## src/rtl/pifo_ring_pkg.sv

```systemverilog
// Shared types and constants for the PIFO ring issue controller.
// - Widths derived from payload/metadata widths, ring size and tree count.
// - slot_t : ring token {valid, hops remaining}.
// - resp_t : pop response entry {tree, root RPU, empty flag}.
// - root_of(): the RPU that holds the root of a tree.
package pifo_ring_pkg;

  localparam int PTW       = 16;
  localparam int MTW       = 0;
  localparam int DW        = MTW + PTW;
  localparam int LEVEL     = 4;
  localparam int TREE_NUM  = 4;
  localparam int STAGE_CYC = 2;
  localparam int POP_LAT   = 2;
  localparam int CNTW      = LEVEL;

  localparam int TIDW = $clog2(TREE_NUM);
  localparam int RW   = $clog2(LEVEL);
  localparam int HW   = $clog2(LEVEL + 1);
  localparam int PHW  = (STAGE_CYC > 1) ? $clog2(STAGE_CYC) : 1;

  // Tree capacity: a full binary tree of LEVEL levels.
  localparam logic [CNTW-1:0] CAP = {CNTW{1'b1}};

  typedef enum logic {
    OP_PUSH = 1'b0,
    OP_POP  = 1'b1
  } op_e;

  typedef struct packed {
    logic          valid;
    logic [HW-1:0] hops;
  } slot_t;

  typedef struct packed {
    logic [TIDW-1:0] tree;
    logic [RW-1:0]   rpu;
    logic            empty;
  } resp_t;

  // LEVEL and TREE_NUM are powers of two, so "mod LEVEL" is a bit slice.
  function automatic logic [RW-1:0] root_of(input logic [TIDW-1:0] tree);
    return tree[RW-1:0];
  endfunction

endpackage

```

## src/rtl/pifo_ring_issue_ctrl_if.sv

```systemverilog
// Request / ring-injection / response bundle of the PIFO ring issue controller.
// - master : requester plus ring side (drives requests and per-RPU pop data).
// - slave  : the issue controller.
interface pifo_ring_issue_ctrl_if;
  import pifo_ring_pkg::*;

  logic                     i_req_valid;
  logic                     o_req_ready;
  logic                     i_req_pop;
  logic [TIDW-1:0]          i_req_tree_id;
  logic [DW-1:0]            i_req_data;
  logic                     o_push;
  logic                     o_pop;
  logic [TIDW-1:0]          o_tree_id;
  logic [DW-1:0]            o_push_data;
  logic [LEVEL*DW-1:0]      i_rpu_pop_data;
  logic                     o_pop_valid;
  logic [TIDW-1:0]          o_pop_tree_id;
  logic [DW-1:0]            o_pop_data;
  logic                     o_pop_empty;
  logic                     o_push_drop;
  logic [TREE_NUM*CNTW-1:0] o_occupancy;

  modport master (
    output i_req_valid, i_req_pop, i_req_tree_id, i_req_data, i_rpu_pop_data,
    input  o_req_ready, o_push, o_pop, o_tree_id, o_push_data,
           o_pop_valid, o_pop_tree_id, o_pop_data, o_pop_empty, o_push_drop, o_occupancy
  );

  modport slave (
    input  i_req_valid, i_req_pop, i_req_tree_id, i_req_data, i_rpu_pop_data,
    output o_req_ready, o_push, o_pop, o_tree_id, o_push_data,
           o_pop_valid, o_pop_tree_id, o_pop_data, o_pop_empty, o_push_drop, o_occupancy
  );

endinterface

```

## src/rtl/pifo_ring_slot_tracker.sv

```systemverilog
// Tracks which ring RPU each in-flight op occupies in the current epoch.
// Ports:
// - i_clk, i_arst_n : clock, async active-low reset
// - load, load_rpu  : place a fresh token (hops=LEVEL) at load_rpu
// - query_rpu       : RPU whose occupancy is asked about
// - phase_zero      : current cycle is the first of an epoch
// - query_free      : no token sits at query_rpu
module pifo_ring_slot_tracker
  import pifo_ring_pkg::*;
(
  input  logic          i_clk,
  input  logic          i_arst_n,
  input  logic          load,
  input  logic [RW-1:0] load_rpu,
  input  logic [RW-1:0] query_rpu,
  output logic          phase_zero,
  output logic          query_free
);

  logic [PHW-1:0] phase_r;
  logic           boundary_s;
  slot_t          slot_r     [LEVEL];
  slot_t          slot_nxt_s [LEVEL];

  assign boundary_s = (phase_r == PHW'(STAGE_CYC - 1));
  assign phase_zero = (phase_r == {PHW{1'b0}});
  assign query_free = !slot_r[query_rpu].valid;

  // Epoch phase counter, wraps after STAGE_CYC cycles.
  always_ff @(posedge i_clk or negedge i_arst_n) begin
    if (!i_arst_n) begin
      phase_r <= {PHW{1'b0}};
    end else if (boundary_s) begin
      phase_r <= {PHW{1'b0}};
    end else begin
      phase_r <= phase_r + PHW'(1);
    end
  end

  // Next slot contents: a fresh load wins; otherwise tokens hop one RPU per
  // epoch and retire after their last hop. Computed per destination slot.
  always_comb begin
    for (int d = 0; d < LEVEL; d++) begin
      if (load && (load_rpu == RW'(d))) begin
        slot_nxt_s[d] = '{valid: 1'b1, hops: HW'(LEVEL)};
      end else if (boundary_s) begin
        if (slot_r[(d + LEVEL - 1) % LEVEL].valid &&
            (slot_r[(d + LEVEL - 1) % LEVEL].hops > HW'(1))) begin
          slot_nxt_s[d] = '{valid: 1'b1,
                            hops:  slot_r[(d + LEVEL - 1) % LEVEL].hops - HW'(1)};
        end else begin
          slot_nxt_s[d] = '{valid: 1'b0, hops: {HW{1'b0}}};
        end
      end else begin
        slot_nxt_s[d] = slot_r[d];
      end
    end
  end

  // Slot array register.
  always_ff @(posedge i_clk or negedge i_arst_n) begin
    if (!i_arst_n) begin
      for (int j = 0; j < LEVEL; j++) begin
        slot_r[j] <= '{valid: 1'b0, hops: {HW{1'b0}}};
      end
    end else begin
      slot_r <= slot_nxt_s;
    end
  end

endmodule

```

## src/rtl/pifo_ring_issue_ctrl.sv

```systemverilog
// Issue controller in front of the multi-tree PIFO SRAM ring.
// Ports:
// - i_clk, i_arst_n : clock, async active-low reset
// - bus (slave)     : request valid/ready, registered ring injection strobes,
//                     per-RPU pop data in, registered pop responses,
//                     push-drop pulse and per-tree occupancy.
// Pushes to a full tree are consumed and dropped; pops to an empty tree are
// answered with all-ones data and the empty flag, at the normal latency.
module pifo_ring_issue_ctrl
  import pifo_ring_pkg::*;
(
  input logic                   i_clk,
  input logic                   i_arst_n,
  pifo_ring_issue_ctrl_if.slave bus
);

  logic [RW-1:0]   root_s;
  logic            phase_zero_s;
  logic            root_free_s;
  logic            ready_s;
  logic            accept_s;
  op_e             op_s;
  logic [CNTW-1:0] cnt_sel_s;
  logic            full_s;
  logic            empty_s;
  logic            push_ok_s;
  logic            pop_ok_s;
  logic            drop_s;
  logic            pop_acc_s;

  logic [CNTW-1:0] cnt_r [TREE_NUM];
  logic            push_r;
  logic            pop_r;
  logic            drop_r;
  logic [TIDW-1:0] tree_id_r;
  logic [DW-1:0]   push_data_r;

  logic            issue_vld_r;
  resp_t           issue_r;
  logic            pipe_vld_r [POP_LAT];
  resp_t           pipe_r     [POP_LAT];
  resp_t           tail_s;
  logic [DW-1:0]   tail_word_s;
  logic            pop_valid_r;
  logic            pop_empty_r;
  logic [TIDW-1:0] pop_tree_r;
  logic [DW-1:0]   pop_data_r;

  assign root_s = root_of(bus.i_req_tree_id);

  pifo_ring_slot_tracker u_slots (
    .i_clk      (i_clk),
    .i_arst_n   (i_arst_n),
    .load       (push_ok_s | pop_ok_s),
    .load_rpu   (root_s),
    .query_rpu  (root_s),
    .phase_zero (phase_zero_s),
    .query_free (root_free_s)
  );

  // Handshake and op decode; only real injections claim a ring slot.
  always_comb begin
    ready_s   = i_arst_n & phase_zero_s & root_free_s;
    accept_s  = bus.i_req_valid & ready_s;
    op_s      = bus.i_req_pop ? OP_POP : OP_PUSH;
    cnt_sel_s = cnt_r[bus.i_req_tree_id];
    full_s    = (cnt_sel_s == CAP);
    empty_s   = (cnt_sel_s == {CNTW{1'b0}});
    push_ok_s = 1'b0;
    pop_ok_s  = 1'b0;
    drop_s    = 1'b0;
    pop_acc_s = 1'b0;
    if (accept_s) begin
      case (op_s)
        OP_PUSH: begin
          push_ok_s = !full_s;
          drop_s    = full_s;
        end
        OP_POP: begin
          pop_ok_s  = !empty_s;
          pop_acc_s = 1'b1;
        end
        default: begin
          push_ok_s = 1'b0;
          pop_ok_s  = 1'b0;
        end
      endcase
    end else begin
      pop_acc_s = 1'b0;
    end
  end

  // Per-tree occupancy counters; saturation is guaranteed by the decode above.
  always_ff @(posedge i_clk or negedge i_arst_n) begin
    if (!i_arst_n) begin
      for (int t = 0; t < TREE_NUM; t++) begin
        cnt_r[t] <= {CNTW{1'b0}};
      end
    end else if (push_ok_s) begin
      cnt_r[bus.i_req_tree_id] <= cnt_sel_s + CNTW'(1);
    end else if (pop_ok_s) begin
      cnt_r[bus.i_req_tree_id] <= cnt_sel_s - CNTW'(1);
    end
  end

  // Ring injection strobes; tree id and data are zero outside the strobe cycle.
  always_ff @(posedge i_clk or negedge i_arst_n) begin
    if (!i_arst_n) begin
      push_r      <= 1'b0;
      pop_r       <= 1'b0;
      drop_r      <= 1'b0;
      tree_id_r   <= {TIDW{1'b0}};
      push_data_r <= {DW{1'b0}};
    end else begin
      push_r      <= push_ok_s;
      pop_r       <= pop_ok_s;
      drop_r      <= drop_s;
      tree_id_r   <= (push_ok_s | pop_ok_s) ? bus.i_req_tree_id : {TIDW{1'b0}};
      push_data_r <= push_ok_s ? bus.i_req_data : {DW{1'b0}};
    end
  end

  // Response pipe: the issue stage lines up with the strobe, so the tail sees
  // the ring data POP_LAT cycles after injection.
  always_ff @(posedge i_clk or negedge i_arst_n) begin
    if (!i_arst_n) begin
      issue_vld_r <= 1'b0;
      issue_r     <= '{tree: {TIDW{1'b0}}, rpu: {RW{1'b0}}, empty: 1'b0};
      for (int k = 0; k < POP_LAT; k++) begin
        pipe_vld_r[k] <= 1'b0;
        pipe_r[k]     <= '{tree: {TIDW{1'b0}}, rpu: {RW{1'b0}}, empty: 1'b0};
      end
    end else begin
      issue_vld_r   <= pop_acc_s;
      issue_r       <= '{tree: bus.i_req_tree_id, rpu: root_s, empty: empty_s};
      pipe_vld_r[0] <= issue_vld_r;
      pipe_r[0]     <= issue_r;
      for (int k = 1; k < POP_LAT; k++) begin
        pipe_vld_r[k] <= pipe_vld_r[k-1];
        pipe_r[k]     <= pipe_r[k-1];
      end
    end
  end

  assign tail_s      = pipe_r[POP_LAT-1];
  assign tail_word_s = bus.i_rpu_pop_data[tail_s.rpu*DW +: DW];

  // Registered response outputs, all zero when no response is due.
  always_ff @(posedge i_clk or negedge i_arst_n) begin
    if (!i_arst_n) begin
      pop_valid_r <= 1'b0;
      pop_empty_r <= 1'b0;
      pop_tree_r  <= {TIDW{1'b0}};
      pop_data_r  <= {DW{1'b0}};
    end else if (pipe_vld_r[POP_LAT-1]) begin
      pop_valid_r <= 1'b1;
      pop_empty_r <= tail_s.empty;
      pop_tree_r  <= tail_s.tree;
      pop_data_r  <= tail_s.empty ? {DW{1'b1}} : tail_word_s;
    end else begin
      pop_valid_r <= 1'b0;
      pop_empty_r <= 1'b0;
      pop_tree_r  <= {TIDW{1'b0}};
      pop_data_r  <= {DW{1'b0}};
    end
  end

  // Drive the bundle outputs.
  always_comb begin
    bus.o_req_ready   = ready_s;
    bus.o_push        = push_r;
    bus.o_pop         = pop_r;
    bus.o_tree_id     = tree_id_r;
    bus.o_push_data   = push_data_r;
    bus.o_push_drop   = drop_r;
    bus.o_pop_valid   = pop_valid_r;
    bus.o_pop_tree_id = pop_tree_r;
    bus.o_pop_data    = pop_data_r;
    bus.o_pop_empty   = pop_empty_r;
    for (int t = 0; t < TREE_NUM; t++) begin
      bus.o_occupancy[t*CNTW +: CNTW] = cnt_r[t];
    end
  end

endmodule

```

## src/flat_wrapper.sv

```systemverilog
// flat-port wrapper written by rule: the top's interface ports become plain ports
module pifo_ring_issue_ctrl_flat import pifo_ring_pkg::*;
  (i_clk, i_arst_n, bus_i_req_valid, bus_i_req_pop, bus_i_req_tree_id, bus_i_req_data, bus_i_rpu_pop_data, bus_o_req_ready, bus_o_push, bus_o_pop, bus_o_tree_id, bus_o_push_data, bus_o_pop_valid, bus_o_pop_tree_id, bus_o_pop_data, bus_o_pop_empty, bus_o_push_drop, bus_o_occupancy);
  pifo_ring_issue_ctrl_if bus_i ();
  input logic i_clk;
  input logic i_arst_n;
  input wire logic [$bits(bus_i.i_req_valid)-1:0] bus_i_req_valid;
  input wire logic [$bits(bus_i.i_req_pop)-1:0] bus_i_req_pop;
  input wire logic [$bits(bus_i.i_req_tree_id)-1:0] bus_i_req_tree_id;
  input wire logic [$bits(bus_i.i_req_data)-1:0] bus_i_req_data;
  input wire logic [$bits(bus_i.i_rpu_pop_data)-1:0] bus_i_rpu_pop_data;
  output wire logic [$bits(bus_i.o_req_ready)-1:0] bus_o_req_ready;
  output wire logic [$bits(bus_i.o_push)-1:0] bus_o_push;
  output wire logic [$bits(bus_i.o_pop)-1:0] bus_o_pop;
  output wire logic [$bits(bus_i.o_tree_id)-1:0] bus_o_tree_id;
  output wire logic [$bits(bus_i.o_push_data)-1:0] bus_o_push_data;
  output wire logic [$bits(bus_i.o_pop_valid)-1:0] bus_o_pop_valid;
  output wire logic [$bits(bus_i.o_pop_tree_id)-1:0] bus_o_pop_tree_id;
  output wire logic [$bits(bus_i.o_pop_data)-1:0] bus_o_pop_data;
  output wire logic [$bits(bus_i.o_pop_empty)-1:0] bus_o_pop_empty;
  output wire logic [$bits(bus_i.o_push_drop)-1:0] bus_o_push_drop;
  output wire logic [$bits(bus_i.o_occupancy)-1:0] bus_o_occupancy;
  assign bus_i.i_req_valid = bus_i_req_valid;
  assign bus_i.i_req_pop = bus_i_req_pop;
  assign bus_i.i_req_tree_id = bus_i_req_tree_id;
  assign bus_i.i_req_data = bus_i_req_data;
  assign bus_i.i_rpu_pop_data = bus_i_rpu_pop_data;
  assign bus_o_req_ready = bus_i.o_req_ready;
  assign bus_o_push = bus_i.o_push;
  assign bus_o_pop = bus_i.o_pop;
  assign bus_o_tree_id = bus_i.o_tree_id;
  assign bus_o_push_data = bus_i.o_push_data;
  assign bus_o_pop_valid = bus_i.o_pop_valid;
  assign bus_o_pop_tree_id = bus_i.o_pop_tree_id;
  assign bus_o_pop_data = bus_i.o_pop_data;
  assign bus_o_pop_empty = bus_i.o_pop_empty;
  assign bus_o_push_drop = bus_i.o_push_drop;
  assign bus_o_occupancy = bus_i.o_occupancy;
  pifo_ring_issue_ctrl u_core (.i_clk(i_clk), .i_arst_n(i_arst_n), .bus(bus_i));
endmodule
```

## config.mk

```make
export PLATFORM = asap7
export DESIGN_NAME = pifo_ring_issue_ctrl_flat
export DESIGN_NICKNAME = d
export VERILOG_FILES = /design/src/rtl/pifo_ring_pkg.sv /design/src/rtl/pifo_ring_issue_ctrl_if.sv /design/src/rtl/pifo_ring_slot_tracker.sv /design/src/rtl/pifo_ring_issue_ctrl.sv /design/src/flat_wrapper.sv
export SDC_FILE = /design/constraint.sdc
export NUM_CORES = 1
export LEC_CHECK = 0
export BUFFER_PORTS_ARGS = -buffer_cell BUFx2_ASAP7_75t_R
export CORE_UTILIZATION = 38
export CORNER = BC
export CTS_CLUSTER_SIZE = 16
export DETAILED_ROUTE_END_ITERATION = 10
export GPL_ROUTABILITY_DRIVEN = 0
export HOLD_SLACK_MARGIN = 3.0
export PLACE_DENSITY = 0.68
export SLEW_MARGIN = 40
export SYNTH_ARGS = -nofsm -noshare
export SYNTH_HDL_FRONTEND = slang
export SYNTH_SLANG_ARGS = --single-unit
export TNS_END_PERCENT = 10
```

## constraint.sdc

```tcl
# times in ps, capacitances in fF
create_clock -name i_clk -period 580 [get_ports i_clk]
set_input_delay 29 -clock i_clk [delete_from_list [all_inputs] [get_ports i_clk]]
set_output_delay 29 -clock i_clk [all_outputs]
set_load 3 [all_outputs]
```

## asap7_excerpts/config.mk

```make
# From asap7/config.mk (excerpt)
# The design's config.mk overrides what is set with ?=.
export DONT_USE_CELLS          = *x1p*_ASAP7* *xp*_ASAP7*
export DONT_USE_CELLS          += SDF* ICG*
export IO_PLACER_H             ?= M4
export IO_PLACER_V             ?= M5
export MIN_ROUTING_LAYER       ?= M2
export MIN_CLK_ROUTING_LAYER   ?= M4
export MAX_ROUTING_LAYER       ?= M7
```

## asap7_excerpts/tech.lef

```lef
# From asap7/lef/asap7_tech_1x_201209.lef (excerpt)
LAYER M2
  TYPE ROUTING ;
  DIRECTION HORIZONTAL ;
  WIDTH 0.018 ;
  PITCH 0.045 0.036 ;
END M2
LAYER M3
  TYPE ROUTING ;
  DIRECTION VERTICAL ;
  PITCH 0.036 ;
  WIDTH 0.018 ;
END M3
LAYER M4
  TYPE ROUTING ;
  DIRECTION HORIZONTAL ;
  PITCH 0.048 ;
  WIDTH 0.024 ;
END M4
LAYER M5
  TYPE ROUTING ;
  DIRECTION VERTICAL ;
  PITCH 0.048 ;
  WIDTH 0.024 ;
END M5
LAYER M6
  TYPE ROUTING ;
  DIRECTION HORIZONTAL ;
  PITCH 0.064 ;
  WIDTH 0.032 ;
END M6
LAYER M7
  TYPE ROUTING ;
  DIRECTION VERTICAL ;
  PITCH 0.064 ;
  WIDTH 0.032 ;
  TYPE ROUTING ;
  DIRECTION VERTICAL ;
END M7
# From asap7/lef/asap7sc7p5t_28_R_1x_220121a.lef (excerpt)
SITE asap7sc7p5t
  CLASS CORE ;
  SIZE 0.054 BY 0.270 ;
END asap7sc7p5t
```

## asap7_excerpts/setRC.tcl

```tcl
# From asap7/setRC.tcl (excerpt)
# kohm/um and fF/um, for estimates until the routed wires are extracted.
set_layer_rc -layer M2 -resistance 4.62311E-02 -capacitance 1.84542E-01
set_layer_rc -layer M3 -resistance 3.63251E-02 -capacitance 1.53955E-01
set_layer_rc -layer M4 -resistance 2.03083E-02 -capacitance 1.89434E-01
set_layer_rc -layer M5 -resistance 1.93005E-02 -capacitance 1.71593E-01
set_layer_rc -layer M6 -resistance 1.18619E-02 -capacitance 1.76146E-01
set_layer_rc -layer M7 -resistance 1.25311E-02 -capacitance 1.47030E-01
set_wire_rc -signal -resistance 3.23151E-02 -capacitance 1.73323E-01
set_wire_rc -clock -resistance 5.13971E-02 -capacitance 1.44549E-01
```

## asap7_excerpts/cells.lib

```liberty
/* Excerpt of the cell library that the flow read, with its values unchanged. Cells: for some kinds
   of gate, the type with the most total area after synthesis of the first run. Some cells of the
   worst setup path after synthesis of the first run are included. Delay tables are given for some
   arcs of that path, cut to the rows and columns near its slews and loads. Of an arc's conditions,
   only those that set its delay on the path are kept. Further tables are examples, with their first
   few index points only. All files have the units and conditions of the first. Everything else is
   left out. */
/* asap7/lib/NLDM/asap7sc7p5t_AO_RVT_FF_nldm_211120.lib.gz */
library (asap7sc7p5t_AO_RVT_FF_nldm_211120) {
  delay_model : table_lookup;
  capacitive_load_unit (1,ff);
  leakage_power_unit : "1pW";
  time_unit : "1ps";
  voltage_unit : "1V";
  input_threshold_pct_fall : 50;
  input_threshold_pct_rise : 50;
  nom_temperature : 0;
  nom_voltage : 0.77;
  output_threshold_pct_fall : 50;
  output_threshold_pct_rise : 50;
  slew_lower_threshold_pct_fall : 10;
  slew_lower_threshold_pct_rise : 10;
  slew_upper_threshold_pct_fall : 90;
  slew_upper_threshold_pct_rise : 90;
  operating_conditions (PVT_0P77V_0C) {
    process : 1;
    temperature : 0;
    voltage : 0.77;
  }
  cell (AO21x1_ASAP7_75t_R) {
    area : 0.08748;
    leakage_power () {
      value : 82.0151;
    }
    pin (Y) {
      direction : output;
      function : "(A1 * A2) + (B)";
      max_capacitance : 46.08;
    }
    pin (A1) {
      direction : input;
      capacitance : 0.620008;
    }
    pin (A2) {
      direction : input;
      capacitance : 0.634173;
    }
    pin (B) {
      direction : input;
      capacitance : 0.634463;
    }
  }
}
/* asap7/lib/NLDM/asap7sc7p5t_INVBUF_RVT_FF_nldm_220122.lib.gz */
library (asap7sc7p5t_INVBUF_RVT_FF_nldm_211120) {
  lu_table_template (delay_template_7x7_x1) {
    variable_1 : input_net_transition;
    variable_2 : total_output_net_capacitance;
  }
  cell (BUFx12f_ASAP7_75t_R) {
    area : 0.26244;
    pin (Y) {
      direction : output;
      function : "A";
      max_capacitance : 368.64;
      timing () {
        related_pin : "A";
        timing_sense : positive_unate;
        timing_type : combinational;
        cell_rise (delay_template_7x7_x1) {
          index_1 ("5, 10");
          index_2 ("5.76, 11.52");
          values ( \
            "11.7695, 13.6289", \
            "13.2901, 15.1454" \
          );
        }
      }
    }
    pin (A) {
      direction : input;
      capacitance : 2.60175;
    }
  }
  cell (INVx1_ASAP7_75t_R) {
    area : 0.04374;
    leakage_power () {
      value : 32.6162;
    }
    pin (Y) {
      direction : output;
      function : "!A";
      max_capacitance : 46.08;
      timing () {
        related_pin : "A";
        timing_sense : negative_unate;
        timing_type : combinational;
        cell_rise (delay_template_7x7_x1) {
          index_1 ("5, 10");
          index_2 ("1.44, 2.88");
          values ( \
            "7.10554, 10.9386", \
            "8.77241, 12.5882" \
          );
        }
      }
    }
    pin (A) {
      direction : input;
      capacitance : 0.683716;
    }
  }
}
/* asap7/lib/NLDM/asap7sc7p5t_OA_RVT_FF_nldm_211120.lib.gz */
library (asap7sc7p5t_OA_RVT_FF_nldm_211120) {
  lu_table_template (delay_template_7x7_x1) {
    variable_1 : input_net_transition;
    variable_2 : total_output_net_capacitance;
  }
  cell (OA211x2_ASAP7_75t_R) {
    area : 0.11664;
    pin (Y) {
      direction : output;
      function : "(A1 * B * C) + (A2 * B * C)";
      max_capacitance : 92.16;
      timing () {
        related_pin : "B";
        timing_sense : positive_unate;
        timing_type : combinational;
        when : "(A1 * A2 * C)";
        cell_fall (delay_template_7x7_x1) {
          index_1 ("5, 10, 20");
          index_2 ("1.44, 2.88");
          values ( \
            "25.5709, 28.4498", \
            "27.1545, 30.0301", \
            "30.2822, 33.1619" \
          );
        }
      }
    }
    pin (A1) {
      direction : input;
      capacitance : 0.541166;
    }
    pin (A2) {
      direction : input;
      capacitance : 0.570419;
    }
    pin (B) {
      direction : input;
      capacitance : 0.437017;
    }
    pin (C) {
      direction : input;
      capacitance : 0.447261;
    }
  }
  cell (OA21x2_ASAP7_75t_R) {
    area : 0.10206;
    leakage_power () {
      value : 118.393;
    }
    pin (Y) {
      direction : output;
      function : "(A1 * B) + (A2 * B)";
      max_capacitance : 92.16;
    }
    pin (A1) {
      direction : input;
      capacitance : 0.618357;
    }
    pin (A2) {
      direction : input;
      capacitance : 0.64849;
    }
    pin (B) {
      direction : input;
      capacitance : 0.636321;
    }
  }
}
/* asap7/lib/NLDM/asap7sc7p5t_SIMPLE_RVT_FF_nldm_211120.lib.gz */
library (asap7sc7p5t_SIMPLE_RVT_FF_nldm_250407) {
  lu_table_template (delay_template_7x7) {
    variable_1 : input_net_transition;
    variable_2 : total_output_net_capacitance;
  }
  cell (NAND2x1_ASAP7_75t_R) {
    area : 0.08748;
    pin (Y) {
      direction : output;
      function : "(!A) + (!B)";
      max_capacitance : 46.08;
      timing () {
        related_pin : "B";
        timing_sense : negative_unate;
        timing_type : combinational;
        cell_fall (delay_template_7x7) {
          index_1 ("5, 10");
          index_2 ("0.72, 1.44, 2.88");
          values ( \
            "5.07962, 6.60964, 9.56679", \
            "6.2146, 8.04685, 11.0664" \
          );
        }
      }
    }
    pin (A) {
      direction : input;
      capacitance : 1.07898;
    }
    pin (B) {
      direction : input;
      capacitance : 1.08055;
    }
  }
  cell (OR4x2_ASAP7_75t_R) {
    area : 0.11664;
    pin (Y) {
      direction : output;
      function : "(A) + (B) + (C) + (D)";
      max_capacitance : 92.16;
      timing () {
        related_pin : "C";
        timing_sense : positive_unate;
        timing_type : combinational;
        cell_fall (delay_template_7x7) {
          index_1 ("10, 20");
          index_2 ("2.88, 5.76");
          values ( \
            "35.3186, 40.5636", \
            "37.0467, 42.2917" \
          );
        }
      }
    }
    pin (A) {
      direction : input;
      capacitance : 0.656953;
    }
    pin (B) {
      direction : input;
      capacitance : 0.61397;
    }
    pin (C) {
      direction : input;
      capacitance : 0.611683;
    }
    pin (D) {
      direction : input;
      capacitance : 0.629715;
    }
  }
}
/* asap7/lib/NLDM/asap7sc7p5t_SEQ_RVT_FF_nldm_220123.lib */
library (asap7sc7p5t_SEQ_RVT_FF_nldm_220123) {
  power_lut_template (passive_power_template_7x1) {
    variable_1 : input_transition_time;
  }
  cell (DFFASRHQNx1_ASAP7_75t_R) {
    area : 0.37908;
    leakage_power () {
      value : 190.671;
    }
    pin (QN) {
      direction : output;
      function : "IQN";
      max_capacitance : 46.08;
    }
    pin (CLK) {
      direction : input;
      capacitance : 0.503152;
      internal_power () {
        when : "(!D * !RESETN * !SETN * !QN)";
        rise_power (passive_power_template_7x1) {
          index_1 ("5, 10");
          values ( \
            "0.3345, 0.32966" \
          );
        }
      }
    }
    pin (D) {
      direction : input;
      capacitance : 0.623429;
    }
    pin (RESETN) {
      direction : input;
      capacitance : 0.802909;
    }
    pin (SETN) {
      direction : input;
      capacitance : 1.16446;
    }
    ff (IQN,IQNN) {
      clear : "!SETN";
      clocked_on : "CLK";
      next_state : "!D";
      preset : "!RESETN";
    }
  }
}
```

Yosys cells after proc, flatten, opt, wreduce, memory -nomap -nowiden
Index checks and enable logic that the tools add are counted.

word-level totals
  flip-flop bits (word level) = 86
  output and inout bits = 58
  word-level logic and storage cells = 115

operators by class
  $add $sub $neg = 7
  order comparisons = 6
  eq/ne operators = 4
  shift-type cells = 1
  muxes and demuxes = 41
  bitwise gates (word level) = 6
  reductions and logical operators = 19

operators by type and width
  cell                                                       number
  two-way mux 16 bit                                         5
  two-way mux 4 bit                                          17
  variable part select 64 x 7 -> 16 bit                      1
  bitwise mux 16 bit                                         2
  binary-select mux 4 bit (select 2 bit)                     2
  > comparator 3 x 1 -> 1 bit (second input constant)        4
  two-way mux 1 bit                                          12
  subtractor 3 x 1 -> 3 bit (second input constant)          4
  nonzero test 2 bit                                         5
  logical AND 1 bit                                          9
  demux 4 bit (select 2 bit)                                 1
  adder 4 x 1 -> 4 bit (second input constant)               1
  equality test 2 bit (second input constant)                2
  equality test 4 bit (second input constant)                1
  zero test 4 bit                                            1
  two-way mux 2 bit                                          2
  subtractor 4 x 1 -> 4 bit (second input constant)          1
  AND 1 bit                                                  3
  greater-or-equal comparator 3 bit (second input constant)  1
  zero test 1 bit                                            3
  < comparator 3 x 1 -> 1 bit (second input constant)        1
  inverter 2 -> 3 bit                                        1
  equality test 2 x 1 -> 1 bit (second input constant)       1
  zero test 2 bit                                            1
  3 further kinds                                            3

Logic depth before layout (Yosys ltp)
Gate-level depths: netlist of the first run.

  depth after elaboration = 11
  mapped depth = 11
  gate-level depth less buffers = 7

Hierarchy
A second synthesis of the first run with hierarchy kept.

second synthesis, totals
  cells, all modules = 465
  area, all modules = 67.155 µm²

by module, submodules not included
  module                  instances  cells each  area each (µm²)  seq. area each (µm²)
  pifo_ring_issue_ctrl    1          371         53.523           26.157
  pifo_ring_slot_tracker  1          94          13.632           6.444

Worst setup path before layout of the first run
No wires, ideal clock.

  kind = in2reg
  start point = input port bus_i_req_tree_id[1]
  end point = register u_core.cnt_r (netlist bit u_core.bus.o_occupancy[1])
  data arrival time = 226.7 ps
  required time = 565.3 ps
  slack = 338.6 ps
  stages = 11
  cells stage by stage = BUFx6f BUFx12f NAND2x1 OA211x2 OR4x2 OA21x2 BUFx6f OA211x2 BUFx6f INVx1 OA21x2

on the way
  cells in the longest elaborated chain, start to end = 9

RTL lines
  element                                                    line                                                      source
  start, declared                                            flat_wrapper.sv:9                                         input wire logic [$bits(bus_i.i_req_tree_id)-1:0] bus_i_req_tree_id;
  inverter 2 -> 3 bit (not written as such) *                pifo_ring_slot_tracker.sv:27, pifo_ring_issue_ctrl.sv:66
  binary-select mux 4 bit (select 2 bit) (on tied branches)  pifo_ring_issue_ctrl.sv:66, pifo_ring_slot_tracker.sv:27
  two-way mux 4 bit (on tied branches) (2 in a row)          pifo_ring_issue_ctrl.sv:66, pifo_ring_slot_tracker.sv:27
  zero test 4 bit or zero test 1 bit (tied branches)         pifo_ring_issue_ctrl.sv:68, pifo_ring_slot_tracker.sv:27
  zero test 1 bit or AND 1 bit (tied branches)               pifo_ring_issue_ctrl.sv:80, pifo_ring_issue_ctrl.sv:63
  two-way mux 1 bit or AND 1 bit (tied branches)             pifo_ring_issue_ctrl.sv:74, pifo_ring_issue_ctrl.sv:64
  two-way mux 1 bit *                                        pifo_ring_issue_ctrl.sv:73                                if (accept_s) begin
  net u_core.pop_ok_s                                        pifo_ring_issue_ctrl.sv:27                                logic pop_ok_s;
  nonzero test 2 bit (no line) *                             n/a
  end signal, assigned by index                              pifo_ring_issue_ctrl.sv:97                                cnt_r[t] <= {CNTW{1'b0}};
  end signal, assigned by index                              pifo_ring_issue_ctrl.sv:100                               cnt_r[bus.i_req_tree_id] <= cnt_sel_s + CNTW'(1);
  end signal, assigned by index                              pifo_ring_issue_ctrl.sv:102                               cnt_r[bus.i_req_tree_id] <= cnt_sel_s - CNTW'(1);
  end, declared                                              pifo_ring_issue_ctrl.sv:31                                logic [CNTW-1:0] cnt_r [TREE_NUM];

The timed path passes the listed nets; every way through them passes the cells marked *. The select of a mux whose other input is x is not followed.
A chain may end at the register's enable or synchronous reset.

Worst setup path in the final report of the first run
  start point = register u_core.u_slots.phase_r, in the netlist u_core.u_slots.boundary_s
  end point = register u_core.cnt_r (netlist bit u_core.bus.o_occupancy[1])

on the way
  cells in the longest elaborated chain, start to end = 6

RTL lines
  element                                                   line                          source
  start, declared                                           pifo_ring_slot_tracker.sv:20  logic [PHW-1:0] phase_r;
  start signal, assigned                                    pifo_ring_slot_tracker.sv:32  phase_r <= {PHW{1'b0}};
  start signal, assigned                                    pifo_ring_slot_tracker.sv:34  phase_r <= {PHW{1'b0}};
  start signal, assigned                                    pifo_ring_slot_tracker.sv:36  phase_r <= phase_r + PHW'(1);
  inverter 1 bit *                                          pifo_ring_slot_tracker.sv:26  assign phase_zero = (phase_r == {PHW{1'b0}});
  AND 1 bit * (2 in a row)                                  pifo_ring_issue_ctrl.sv:63    ready_s = i_arst_n & phase_zero_s & root_free_s;
  AND 1 bit *                                               pifo_ring_issue_ctrl.sv:64    accept_s = bus.i_req_valid & ready_s;
  two-way mux 1 bit                                         pifo_ring_issue_ctrl.sv:73
  two-way mux 16 bit or nonzero test 2 bit (tied branches)  n/a

Mark *: on every way between the ends. The rest lies on a longest branch, timed or not.

Cells and area after synthesis of the first run, for the excerpt's cell types
instances and area
  cell type         number  total area (µm²)
  DFFASRHQNx1       86      32.601
  OA21x2            37      3.776
  AO21x1            42      3.674
  INVx1             84      3.674
  OA211x2           29      3.383
  NAND2x1           23      2.012
  BUFx12f           1       0.262
  OR4x2             1       0.117
  other types (24)  152     15.338
  all cells         455     64.837

Worst setup path after synthesis of the first run, arc by arc
No wires, ideal clock.

launch
  kind = in2reg
  input arrival = 29.0 ps

arc by arc
  cell type  arc      edges         input slew (ps)  fanout  output load (fF)  arc delay (ps)
  BUFx6f     A to Y   rise to rise  0.0              6       6.60              11.7
  BUFx12f    A to Y   rise to rise  9.9              10      9.75              14.6
  NAND2x1    B to Y   rise to fall  9.4              1       0.43              5.4
  OA211x2    B to Y   fall to fall  6.8              3       2.81              28.9
  OR4x2      C to Y   fall to fall  14.7             4       3.23              36.8
  OA21x2     A2 to Y  fall to fall  16.9             1       1.33              20.2
  BUFx6f     A to Y   fall to fall  7.9              7       4.02              13.3
  OA211x2    A1 to Y  fall to fall  6.8              1       1.33              22.5
  BUFx6f     A to Y   fall to fall  11.0             9       7.17              16.0
  INVx1      A to Y   fall to rise  9.5              3       2.32              11.0
  OA21x2     A1 to Y  rise to rise  16.1             1       0.62              17.5

at the end point
  data arrival time = 226.7 ps
  required time = 565.3 ps
  slack = 338.6 ps

==> metrics.md, run 1 <==
| Metric | Value |
|---|---|
| CTS Buffer Depth | 2 |
| Worst min-delay path class | primary input to async pin |
| DRC violations left | 0 |
| Worst skew pair latency | 48 ps |
| Ant. Diodes | 0 |
| Die area | 227 um^2 |
| Combinational fraction of design power | 0.366 |
| Starting Density | 0.384 |
| Count of cell types in the netlist | 32 |
| Slew @ Worst Pin | 164 ps |
| Antenna viol nets, final | 0 |
| Async set-reset flop share out of synthesis | 1.00 |
| Routed length on M2 | 527 um |
| Leakage power | 0.0418 uW |
| Final hold vios | 0 |
| Period utilisation layout | 0.519 |
| Share of post-route cells with drive strength above 1 | 0.485 |
| Max-Slew Margin vs Limit | 0.488 |
| Final setup fails | 0 |
| Share of the synthesized area in the top cell type | 0.503 |
| Slowest CP cell | DFFASRHQNx1 |
| M3 wire len | 686 um |
| Final non-filler cell total | 809 |
| Core area | 169 um^2 |
| Root Driver | BUFx4 |
| Total negative setup slack | 0 ps |
| Clock Power Share | 0.268 |
| Flip-flop and latch area | 32.6 um^2 |
| DRT Pass-1 Iters | 3 |
| First-pass GRT wire length | 2260 um |
| CP Class | register to register |
| Mapped Area | 64.8 um^2 |
| Vias per Instance | 5.94 |
| Setup crit start kind | register |
| Total GRT Usage | 0.0781 |
| Crit path arrival time | 336 ps |
| Clk sink count | 86 |
| Initial DRC count | 99 |
| Pwr/cell area | 6440 nW/um^2 |
| Number of synthesized register bits | 86 |
| Top cells by area, synth | DFFASRHQNx1 50%, OA21x2 5.8%, AO21x1 5.7% |
| Die width | 15.1 um |
| Run status | complete, no violations |
| H-tree Lvls | 3 |
| Clock transition at path regs | 20 ps |
| Sw frac | 0.365 |
| Count leader, synth | DFFASRHQNx1 |
| Switching power | 198 uW |
| Post-DR wirelength/cell | 1.79 um |
| Worst-path fanout max | 25 |
| Clk_skew | 3.53 ps |
| IO Count | 144 |
| WL M4 | 171 um |
| Number of setup buffers added after CTS | 0 |
| RSZ-0062 raised after global routing | no |
| Site row count | 48 |
| Reg power frac | 0.367 |
| Routed WL | 1450 um |
| Yosys Warn Count | 1 |
| Vias in the first global route | 4694 |
| Hold_ws | 4.21 ps |
| Max-slew violation count | 0 |
| Post-synthesis sequential area ratio | 0.503 |
| Synth Instances | 455 |
| Placed cells | 755 |
| Largest area contributor in the netlist | DFFASRHQNx1 |
| Die height | 15.1 um |
| Pin count of the biggest net entering global routing | 60 |
| GR Overflow Total | 0 |
| Required @ worst endpoint | 616 ps |
| Area of the multi-input gates | 26.1 um^2 |
| DR vias | 4806 |
| CP endpoint kind | register |
| Max Cap Viol | 0 |
| Gates resized, CTS repair | 0 |
| Internal Power | 345 uW |
| I/O Buffers | 143 |
| HPWL Detailed | 1070 um |
| Fin crit period | 301 ps |
| Cell Chain, Critical Path | NAND2x1 -> AOI21x1 -> AND4x1 -> OA31x2 -> OA211x2 -> INVx1 -> OA21x2 |
| Fmax achieved | 3320 MHz |
| Max VDD drop | 1.92 mV |
| Post-Syn Area per Cell | 0.142 um^2 |
| Fin nets | 794 |
| Layout filler cell count | 892 |
| Dominant synthesized flop cell | DFFASRHQNx1 |
| CTS tree | done |
| Most frequent cells after synthesis | 86 x DFFASRHQNx1, 84 x INVx1, 42 x AO21x1, 40 x AND2x2, 37 x OA21x2 |
| Hold Buf Count CTS | 38 |
| TritonCTS buffer count | 9 |
| Syn-to-layout area delta | 29.8% |
| Largest stage delay on the critical path | 91 ps |
==> sequential cells by signal, summed over array words and instances (netlist names) <==
register                   count
u_core.bus.o_occupancy        16
u_core.bus.o_pop_data         16
u_core.bus.o_push_data        16
u_core.u_slots.slot_r         16
u_core.pipe_r                  6
u_core.issue_r                 3
u_core.bus.o_pop_tree_id       2
u_core.bus.o_tree_id           2
u_core.pipe_vld_r              2
u_core.bus.o_pop               1
u_core.bus.o_pop_empty         1
u_core.bus.o_pop_valid         1
u_core.bus.o_push              1
u_core.bus.o_push_drop         1
u_core.issue_vld_r             1
u_core.u_slots.boundary_s      1
==> area by class of cell <==
type                            count  share of cell area
Inverter                           84              0.0436
Sequential cell                    86               0.387
Clock inverter                      5             0.00814
Tap cell                           96              0.0333
Tie cell                           86              0.0447
Timing Repair Buffer              182               0.158
Multi-Input combinational cell    259               0.309
Clock buffer                       11              0.0158
==> logic make-up after synthesis <==
logic type / synth area share
simple gates: 0.169
compound gates: 0.203
buf+inv: 0.0947
flops: 0.503
xor+xnor: 0.0297
other cells: 0.000675
==> routing by layer <==
layer	vias to the layer above	GRT usage	share of wire
M1	1870	-	-
M2	2538	0.176	0.36
M3	329	0.155	0.47
M4	69	0.0226	0.12
M5	0	0.0284	0.043
M6	0	0	0
M7	-	0	0
==> stage by stage <==
stage / utilization / setup slack (ps) / area (um^2) / total power (uW)
after floorplan: - / 339 / 68.6 / 342
after global placement: 0.471 / 284 / 79.4 / 395
after detailed placement: 0.471 / 279 / 79.4 / 396
after CTS: 0.499 / 281 / 84.2 / 546
after global routing: 0.499 / 269 / 84.2 / 562
final: 0.499 / 279 / 84.2 / 542
==> worst paths after layout <==
kind | cells past startpoint | slack, ps | to | start
worst max register to register | 7 | 279 | u_core.bus.o_occupancy[1] | u_core.u_slots.boundary_s
worst min-delay path | 2 | 4 | u_core.bus.o_occupancy[5] | i_arst_n
worst max-delay path | 7 | 279 | u_core.bus.o_occupancy[1] | u_core.u_slots.boundary_s
min in group i_clk | 2 | 11 | u_core.issue_r[4] | bus_i_req_tree_id[1]
worst min register to register | 1 | 29 | u_core.pipe_vld_r[1] | u_core.issue_vld_r
max in group asynchronous | 3 | 475 | u_core.bus.o_pop_data[1] | i_arst_n
==> cells in the final DEF, fill, tap and decap left out, types with 2 or more instances in the layout <==
master and n:
AO221x1 3, AO21x2 2, XOR2x2 4, AOI211x1 2, XNOR2x2 8, OA21x2 37
DFFASRHQNx1 86, NOR2x1 20, OR2x2 24, BUFx2 181, AND2x2 40, OR4x1 4
INVx3 2, BUFx4 9, OAI22x1 2, AO21x1 42, INVx1 84, NAND2x1 23
OR3x1 9, TIEHIx1 86, OA211x2 29
==> power by group through the flow <==
stage,clock (uW),sequential [uW],combinational [uW]
floorplan,0,201,141
global placement,0,204,191
detailed placement,0,204,192
CTS,148,199,199
global route,155,201,206
finish,145,199,198
==> critical path, delay by kind of cell (launching register included) <==
family	cells	cell delay, ps
simple gates	2	50
flops	1	91
compound gates	4	123
buf+inv	1	18
Power figures use the tool's default switching activity.
==> run 2: changes to the inputs <==
- clock period: 580 -> 280 ps (I/O delays scaled with it)
==> metrics.md, run 2 (synthesis results as in run 1) <==
| Metric | Value |
|---|---|
| GR Overflow Total | 0 (unchanged) |
| Antenna viol nets, final | 0 (unchanged) |
| Worst-path fanout max | 10 (was 25) |
| Die area | 227 um^2 (unchanged) |
| DRC violations left | 0 (unchanged) |
| Die height | 15.1 um (unchanged) |
| DR vias | 5113 (was 4806) |
| Fmax achieved | 4060 MHz (was 3320 MHz) |
| Hold_ws | -5.08 ps (was 4.21 ps) |
| H-tree Lvls | 3 (unchanged) |
| First-pass GRT wire length | 2350 um (was 2260 um) |
| Max VDD drop | 4.14 mV (was 1.92 mV) |
| Vias in the first global route | 4910 (was 4694) |
| Core area | 169 um^2 (unchanged) |
| Period utilisation layout | 0.880 (was 0.519) |
| IO Count | 144 (unchanged) |
| Pin count of the biggest net entering global routing | 87 (was 60) |
| Routed length on M2 | 532 um (was 527 um) |
| CTS tree | done (unchanged) |
| TritonCTS buffer count | 9 (unchanged) |
| Post-DR wirelength/cell | 1.70 um (was 1.79 um) |
| Reg-to-Reg Start | u_core.u_slots.slot_r[7] (was u_core.u_slots.boundary_s) |
| Root Driver | BUFx4 (unchanged) |
| Share of post-route cells with drive strength above 1 | 0.520 (was 0.485) |
| CP Class | register to register (unchanged) |
| Layout filler cell count | 865 (was 892) |
| Clock transition at path regs | 18 ps (was 20 ps) |
| Final hold vios | 4 (was 0) |
| Slew @ Worst Pin | 267 ps (was 164 ps) |
| Max-Slew Margin vs Limit | 0.167 (was 0.488) |
| Worst reg2reg path endpoint | u_core.bus.o_occupancy[9] (was u_core.bus.o_occupancy[1]) |
| I/O Buffers | 143 (unchanged) |
| Commonest non-fill, non-tap cell in the layout | BUFx2 (unchanged) |
| Die width | 15.1 um (unchanged) |
| Vias per Instance | 5.95 (was 5.94) |
| Place WS | 27.4 ps (was 279 ps) |
| Leakage power | 0.0444 uW (was 0.0418 uW) |
| Setup crit start kind | register (unchanged) |
| Fin crit period | 246 ps (was 301 ps) |
| Starting Density | 0.384 (unchanged) |
| M3 wire len | 674 um (was 686 um) |
| WL M4 | 191 um (was 171 um) |
| Clk sink count | 86 (unchanged) |
| Ant. Diodes | 0 (unchanged) |
| Failing checks | negative hold slack |
| Final setup fails | 0 (unchanged) |
| Site row count | 48 (unchanged) |
| Crit path arrival time | 282 ps (was 336 ps) |
| Initial DRC count | 120 (was 99) |
| Worst skew pair latency | 49 ps (was 48 ps) |
| CTS Buffer Depth | 2 (unchanged) |
| Total negative setup slack | 0 ps (unchanged) |
| Pwr/cell area | 12500 nW/um^2 (was 6440 nW/um^2) |
| Worst min-delay path class | primary input to async pin (unchanged) |
| DRT Pass-1 Iters | 2 (was 3) |
| HPWL Detailed | 1050 um (was 1070 um) |
| Number of setup buffers added after CTS | 0 (unchanged) |
| Total GRT Usage | 0.0800 (was 0.0781) |
| R2R Setup Slk | 34 ps (was 279 ps) |
| Max Cap Viol | 0 (unchanged) |
| R2R depth | 8 (was 7) |
| RSZ-0062 raised after global routing | no (unchanged) |
| Routed WL | 1460 um (was 1450 um) |
| CP endpoint kind | register (unchanged) |
| Fin nets | 845 (was 794) |
| Syn-to-layout area delta | 34.9% (was 29.8%) |
| Clk_skew | 3.44 ps (was 3.53 ps) |
| Most frequent cells in the layout | 230 x BUFx2, 86 x DFFASRHQNx1, 86 x TIEHIx1, 84 x INVx1, 42 x AO21x1 (was 181 x BUFx2, 86 x DFFASRHQNx1, 86 x TIEHIx1, 84 x INVx1, 42 x AO21x1) |
| Run status | complete, but fails checks (was complete, no violations) |
| Required @ worst endpoint | 316 ps (was 616 ps) |
| Max-slew violation count | 0 (unchanged) |
| PnR worst setup slack | 33.7 ps (was 279 ps) |
==> run 2: cell types whose count changed in the layout (fill, tap and decap cells not counted), sizes merged <==
cell     delta
BUF        +51
CKINVDC     -1
INV         +1
==> run 2: cell type report <==
cell class                 instances  area [um^2]  area share
clock inverter                     5        0.408     0.00467
tap                               96         2.80      0.0320
timing repair buffer             233         17.1       0.196
sequential                        86         32.6       0.373
inverter                          84         3.67      0.0420
tie                               86         3.76      0.0430
multi-input combinational        259         26.1       0.298
clock buffer                      11         1.06      0.0122
==> run 2: per-layer routing <==
layer  track usage  part of all wire  vias to the layer above
M7               0                 0                        -
M6               0                 0                        0
M5          0.0268             0.040                        0
M4          0.0291              0.13                       70
M3           0.152              0.46                      369
M2           0.187              0.36                     2702
M1               -                 -                     1972
==> run 2: power breakdown <==
part	switching, uW	leakage [uW]	total [uW]	internal (uW)
combinational	206	0.0343	420	213
sequential	33.1	0.00909	411	378
clock	165	0.00107	261	96.7
==> run 2: worst max path at each step <==
stage / startpoint / endpoint / slack [ps] / cells past startpoint
2_1_floorplan: u_core.bus.o_occupancy[4] / u_core.bus.o_occupancy[1] / 45 / 9
3_3_place_gp: bus_i_req_tree_id[1] / u_core.u_slots.slot_r[2] / 32 / 9
3_5_place_dp: bus_i_req_tree_id[1] / u_core.u_slots.slot_r[2] / 27 / 9
4_1_cts: u_core.u_slots.slot_r[7] / u_core.bus.o_occupancy[9] / 35 / 8
5_1_grt: u_core.bus.o_occupancy[12] / u_core.bus.o_occupancy[13] / 29 / 8
6_report: u_core.u_slots.slot_r[7] / u_core.bus.o_occupancy[9] / 34 / 8
==> run 2: stage by stage <==
stage               area [um^2]  power [uW]  cells   util  hold WS (ps)
global placement           79.8         819    759  0.473          28.3
detailed placement         79.8         819    759  0.473          28.4
floorplan                  68.6         708    540      -         -2.90
finish                     87.5        1090    860  0.519         -5.08
CTS                        87.2        1100    856  0.517          3.01
global route               87.5        1130    860  0.519          2.92
==> run 2: repair_timing <==
| action | CTS | global route |
|---|---|---|
| gates resized for setup | 0 | 0 |
| hold endpoints to repair | 124 | 4 |
| hold buffers | 81 | 4 |
==> run 2: worst max-delay path: stages (launching register included) <==
cell	delay [ps]
DFFASRHQNx1	52
AND2x2	20
AO211x2	20
AND5x1	30
BUFx2	15
OA21x2	22
OA211x2	37
OR2x2	20
OA21x2	15
